==> src/rtl/regdst_pkg.sv <==
`default_nettype none
// ============================================================================
// Module   : regdst_pkg
// Brief    : Shared encodings, stage-entry control type and sizing helper for
//            the pipelined register-destination tracker.
// Revision : 1.0
// ============================================================================
package regdst_pkg;

    localparam logic [1:0] REGDST_RT   = 2'b00;
    localparam logic [1:0] REGDST_RD   = 2'b01;
    localparam logic [1:0] REGDST_LINK = 2'b10;
    localparam logic [1:0] REGDST_RSVD = 2'b11;

    localparam int REG_ZERO = 0;

    // Control half of a stage entry; the address half is width-parametrised
    // and joined to this in the top level.
    typedef struct packed {
        logic we;
        logic load;
    } stage_ctl_t;

    function automatic int sel_width(input int depth);
        return (depth > 2) ? $clog2(depth) : 1;
    endfunction

endpackage
`default_nettype wire

==> src/rtl/regdst_match.sv <==
`default_nettype none
// ============================================================================
// Module   : regdst_match
// Brief    : Priority comparator returning the youngest in-flight stage whose
//            write destination equals the query address.
// Revision : 1.0
// ============================================================================
module regdst_match
#(
    parameter int ADDR_W = 5,
    parameter int DEPTH  = 3,
    parameter int SEL_W  = 2
)(
    input  logic [DEPTH*ADDR_W-1:0] i_stage_addr,
    input  logic [DEPTH-1:0]        i_stage_we,
    input  logic [ADDR_W-1:0]       i_query,
    output logic                    o_hit,
    output logic [SEL_W-1:0]        o_stage
);

    // Scanning oldest to youngest lets the youngest match overwrite the rest.
    always_comb begin
        o_hit   = 1'b0;
        o_stage = '0;
        for (int k = DEPTH - 1; k >= 0; k--) begin
            if (i_stage_we[k] && (i_query != '0) &&
                (i_stage_addr[k*ADDR_W +: ADDR_W] == i_query)) begin
                o_hit   = 1'b1;
                o_stage = SEL_W'(k);
            end
        end
    end

endmodule
`default_nettype wire

==> src/rtl/regdst_pipe.sv <==
`default_nettype none
// ============================================================================
// Module   : regdst_pipe
// Brief    : Register-destination select, DEPTH-stage destination pipeline
//            (EX..WB) and decode-stage forwarding / load-use detection.
// Revision : 1.0
// ============================================================================
module regdst_pipe
    import regdst_pkg::*;
#(
    parameter int ADDR_W   = 5,
    parameter int DEPTH    = 3,
    parameter int LINK_REG = 31,
    parameter int SEL_W    = sel_width(DEPTH)
)(
    input  logic                    clock,
    input  logic                    reset_n,
    input  logic [ADDR_W-1:0]       rt,
    input  logic [ADDR_W-1:0]       rd,
    input  logic [1:0]              reg_dst,
    input  logic                    reg_write_in,
    input  logic                    mem_read_in,
    input  logic                    hold,
    input  logic                    bubble,
    input  logic [ADDR_W-1:0]       rs_q,
    input  logic [ADDR_W-1:0]       rt_q,
    output logic [DEPTH*ADDR_W-1:0] stage_addr,
    output logic [DEPTH-1:0]        stage_we,
    output logic [ADDR_W-1:0]       wb_addr,
    output logic                    wb_we,
    output logic                    fwd_rs_hit,
    output logic [SEL_W-1:0]        fwd_rs_stage,
    output logic                    fwd_rt_hit,
    output logic [SEL_W-1:0]        fwd_rt_stage,
    output logic                    load_use
);

    typedef struct packed {
        logic [ADDR_W-1:0] addr;
        stage_ctl_t        ctl;
    } stage_entry_t;

    if (DEPTH < 2 || DEPTH > 8) begin : g_bad_depth
        $error("regdst_pipe: DEPTH must lie in 2..8");
    end
    if (SEL_W != sel_width(DEPTH)) begin : g_bad_sel_w
        $error("regdst_pipe: SEL_W must not be overridden");
    end

    stage_entry_t      r_stage [DEPTH];
    logic [ADDR_W-1:0] w_sel_addr;
    logic              w_sel_we;
    logic              w_sel_load;
    stage_entry_t      w_next0;

    always_comb begin
        case (reg_dst)
            REGDST_RT:   w_sel_addr = rt;
            REGDST_RD:   w_sel_addr = rd;
            REGDST_LINK: w_sel_addr = ADDR_W'(LINK_REG);
            default:     w_sel_addr = '0;
        endcase
    end

    // Writes to $zero are architecturally void, so they never travel as writes.
    assign w_sel_we   = reg_write_in && (reg_dst != REGDST_RSVD) &&
                        (w_sel_addr != ADDR_W'(REG_ZERO));
    assign w_sel_load = mem_read_in && w_sel_we;

    // A reserved select is indistinguishable from an explicit bubble.
    always_comb begin
        w_next0 = '0;
        if (!bubble && (reg_dst != REGDST_RSVD)) begin
            w_next0.addr     = w_sel_addr;
            w_next0.ctl.we   = w_sel_we;
            w_next0.ctl.load = w_sel_load;
        end
    end

    always_ff @(posedge clock) begin
        if (!reset_n) begin
            for (int k = 0; k < DEPTH; k++) begin
                r_stage[k] <= '0;
            end
        end else if (!hold) begin
            r_stage[0] <= w_next0;
            for (int k = 1; k < DEPTH; k++) begin
                r_stage[k] <= r_stage[k-1];
            end
        end
    end

    for (genvar k = 0; k < DEPTH; k++) begin : g_out
        assign stage_addr[k*ADDR_W +: ADDR_W] = r_stage[k].addr;
        assign stage_we[k]                    = r_stage[k].ctl.we;
    end

    assign wb_addr = r_stage[DEPTH-1].addr;
    assign wb_we   = r_stage[DEPTH-1].ctl.we;

    regdst_match #(
        .ADDR_W (ADDR_W),
        .DEPTH  (DEPTH),
        .SEL_W  (SEL_W)
    ) u_match_rs (
        .i_stage_addr (stage_addr),
        .i_stage_we   (stage_we),
        .i_query      (rs_q),
        .o_hit        (fwd_rs_hit),
        .o_stage      (fwd_rs_stage)
    );

    regdst_match #(
        .ADDR_W (ADDR_W),
        .DEPTH  (DEPTH),
        .SEL_W  (SEL_W)
    ) u_match_rt (
        .i_stage_addr (stage_addr),
        .i_stage_we   (stage_we),
        .i_query      (rt_q),
        .o_hit        (fwd_rt_hit),
        .o_stage      (fwd_rt_stage)
    );

    // Only an EX-stage load is too late to forward; later loads have data.
    assign load_use = r_stage[0].ctl.load &&
                      (r_stage[0].addr != ADDR_W'(REG_ZERO)) &&
                      ((r_stage[0].addr == rs_q) || (r_stage[0].addr == rt_q));

endmodule
`default_nettype wire

==> config.mk <==
export PLATFORM = ihp-sg13g2
export DESIGN_NAME = regdst_pipe
export DESIGN_NICKNAME = d
export VERILOG_FILES = /design/src/rtl/regdst_pkg.sv /design/src/rtl/regdst_match.sv /design/src/rtl/regdst_pipe.sv
export SDC_FILE = /design/constraint.sdc
export NUM_CORES = 1
export LEC_CHECK = 0
export BUFFER_PORTS_ARGS = -buffer_cell sg13g2_buf_2
export CORE_UTILIZATION = 52
export CTS_BUF_LIST = sg13g2_buf_4
export DETAILED_ROUTE_END_ITERATION = 10
export PLACE_DENSITY_LB_ADDON = 0.15
export SKIP_LAST_GASP = 1
export SYNTH_ARGS = -nofsm -noshare
export SYNTH_HDL_FRONTEND = slang
export SYNTH_SLANG_ARGS = --single-unit
==> constraint.sdc <==
create_clock -name clock -period 0.99 [get_ports clock]
set_input_delay 0.0495 -clock clock [delete_from_list [all_inputs] [get_ports clock]]
set_output_delay 0.0495 -clock clock [all_outputs]
set_load 0.01 [all_outputs]
==> impl_metrics.yaml <==
clock_network:
  clk_pin_slew_ps: 40
  cts_max_level: 2
  clockRootBuffer: "buf_4"
  clockBufferDepth: 2
  cts_buffers: 5
  hold_buffers: 0
  clock-sinks: 19
  cts_tree: "built"
  clock_latency_ps: 180
sta:
  finalCritPeriodShare_pct: 117
  tightest_slew_ps: 160
  drv_fanout: 0
  fmax_ghz: 0.861
  clock_skew_ps: 2.02
  fin_ws_ps: -171
  hold_viol: 0
  drv_slew: 0
  setup_violations: 7
  period_needed_ps: 1160
  relSlewSlack_pct: 93.6
  rsz0062_at_grt: "true"
placed_design:
  placedCellCount: 252
  gp_congestion: 0.471
  place_area_um2: 3150
  post-dp-hpwl_um: 4810
  io_buffers: 58
synth:
  ys_top_cells_by_area: "dfrbpq_1 36%, xor2_1 13%, buf_1 7.6%"
  seq_area_frac_synth_pct: 36.1
  yosys_warnings: 1
  synth_cell_types: 23
  avgSynthCellArea_um2: 13.7
  synthMostInstantiatedCell: "buf_1"
  netlist_instances: 188
  synth_top_area_share_pct: 36.1
  yosys_most_used_dff: "dfrbpq_1"
  syn_area_um2: 2580
  synth_commonest_cells: "27 x buf_1, 24 x xor2_1, 21 x nand2_1"
  yosysTopAreaCell: "dfrbpq_1"
  ys_seq_elements: 19
die:
  num_tap_cells: 0
  die_area_um2: 11100
  io_pins: 59
  num_rows: 18
  dieHeight_um: 105
  die_w_um: 105
  initial_utilization_pct: 54.1
  core_um2: 4770
finish:
  num_antenna_cells: 0
  drive_gt1_share_pct: 28.9
  nNetsFinal: 292
  area_delta_synth_final_pct: 28.3
  final_area_um2: 3310
  top_register: "r_stage"
  largestRegisters: "r_stage: 19 flops"
  largest_reg_flops: 19
  final_cells: 263
  num-fill-cells: 253
worst_hold_path:
  hp-class: "in -> reg"
critical_path:
  critPathCaptureType: "output port"
  crit_chain: "xor2_1, nor2_1, nand4_1, o21ai_1, nand2b_1, buf_2"
  crit_arrival_ps: 1110
  critical_path_required_ps: 940
  critPathTopFamily: "simple AND/OR/NAND/NOR gates"
  crit_fanout: 3
  start_kind: "register"
  path_buf_inv: 1
  critical_path.max_stage_delay_ps: 200
  slowest_stage: "dfrbpq_1"
  critical_path_class: "reg -> out"
route:
  vias_per_cell: 5.27
  ant_nets: 0
  drc_errors: 0
  wl_per_cell_um: 22.1
  route.final.wire_length_um: 5820
  vias: 1386
  drt_iter0_markers: 57
  dr.pass1.iters: 4
global_routing:
  overflow: 0
  grt_first_pass_wirelength_um: 9060
  grt_max_degree: 9
  first_global_vias: 1478
  grt_usage_pct: 7.48
  antenna_found_initial: 0
run_status:
  status: "complete, but fails checks"
  violations: "negative setup slack"
pwr:
  power.density_nw_per_um2: 493
  leakagePower_uw: 0.106
  max-vdd-ir-drop_mv: 4.98
run:
  cap_violations: 0
-- metal layers --
| layer | GRT usage, % | routed length, µm | up-vias |
|---|---|---|---|
| Metal5 | 0 | 0 | - |
| Metal4 | 0 | 82 | 0 |
| Metal3 | 11.6 | 2430 | 21 |
| Metal2 | 19.2 | 3310 | 607 |
| Metal1 | - | - | 758 |
-- layout make-up --
cell class / instances / area [µm²] / area share (%)
Multi-Input combinational cell: 136 / 1440 / 43.4
Sequential cell: 19 / 940 / 28.4
Timing Repair Buffer: 79 / 699 / 21.1
Tie cell: 19 / 138 / 4.16
Clock buffer: 5 / 72.6 / 2.19
Inverter: 4 / 21.8 / 0.657
Clock inverter: 1 / 5.44 / 0.164
-- kinds of logic after synthesis --
group | share of synthesized area (%)
buffers and inverters | 8.78
XOR/XNOR | 16.9
AO/OA/AOI/OAI | 11.2
flip-flops | 36.1
AND/OR/NAND/NOR | 26.8
other | 0.281
-- tightest hold or removal path, delay by kind of cell --
kind / cells / cell delay, ps
compound gates: 1 / 50
simple gates: 1 / 30
buf+inv: 1 / 60
-- where the power goes --
part	internal (µW)	switching (µW)
clock	188	160
combinational	101	115
sequential	1060	10.4
-- metrics by stage --
step / TNS [ps] / util, % / setup slack (ps) / power, µW / hold WS (ps)
after CTS: -843 / 68.8 / -160 / 1630 / 43.1
after global routing: -1560 / 69.5 / -302 / 1690 / 52.8
after floorplan: 0 / - / 162 / 1200 / 150
after detailed placement: 0 / 66.1 / 31.9 / 1290 / 239
final: -890 / 69.5 / -171 / 1630 / 48.9
after global placement: 0 / 66.1 / 43.7 / 1280 / 239
-- cells in the final DEF, fill, tap and decap left out --
cell       n
a21oi_1   13
xnor2_1    6
nor4_2     3
nor2_2     1
nor2b_1    3
tiehi     19
buf_2     60
or2_1      6
a21oi_2    1
nand4_1    6
a22oi_1    5
or4_1      3
buf_1     18
nand3_1    5
buf_8      1
nor2_1     7
nor3_1     1
xor2_1    24
nand2_1   21
nor4_1     3
o21ai_1   12
nand2b_1  14
and3_1     1
and2_1     1
inv_1      5
buf_4      5
dfrbpq_2   5
dfrbpq_1  14
-- path summary, 6_finish.rpt --
path	cells after the start	from	slack (ps)	endpoint
hold reg to reg	2	r_stage[0][0]$_SDFFCE_PN0P_	300	r_stage[0][0]$_SDFFCE_PN0P_
setup / recovery	6	r_stage[0][3]$_SDFFCE_PN0P_	-170	fwd_rs_hit
setup reg to reg	3	r_stage[0][4]$_SDFFCE_PN0P_	370	r_stage[0][11]$_SDFFCE_PN0P_
hold / removal	3	reg_write_in	50	r_stage[0][1]$_SDFFCE_PN0P_
-- timing repair --
item                                    CTS  global route
resized for setup                         7             5
endpoints found under the setup margin    7             7
pin swaps                                10             4
setup buffers                             4             1
No activity file was read; power rests on OpenSTA's default activity.
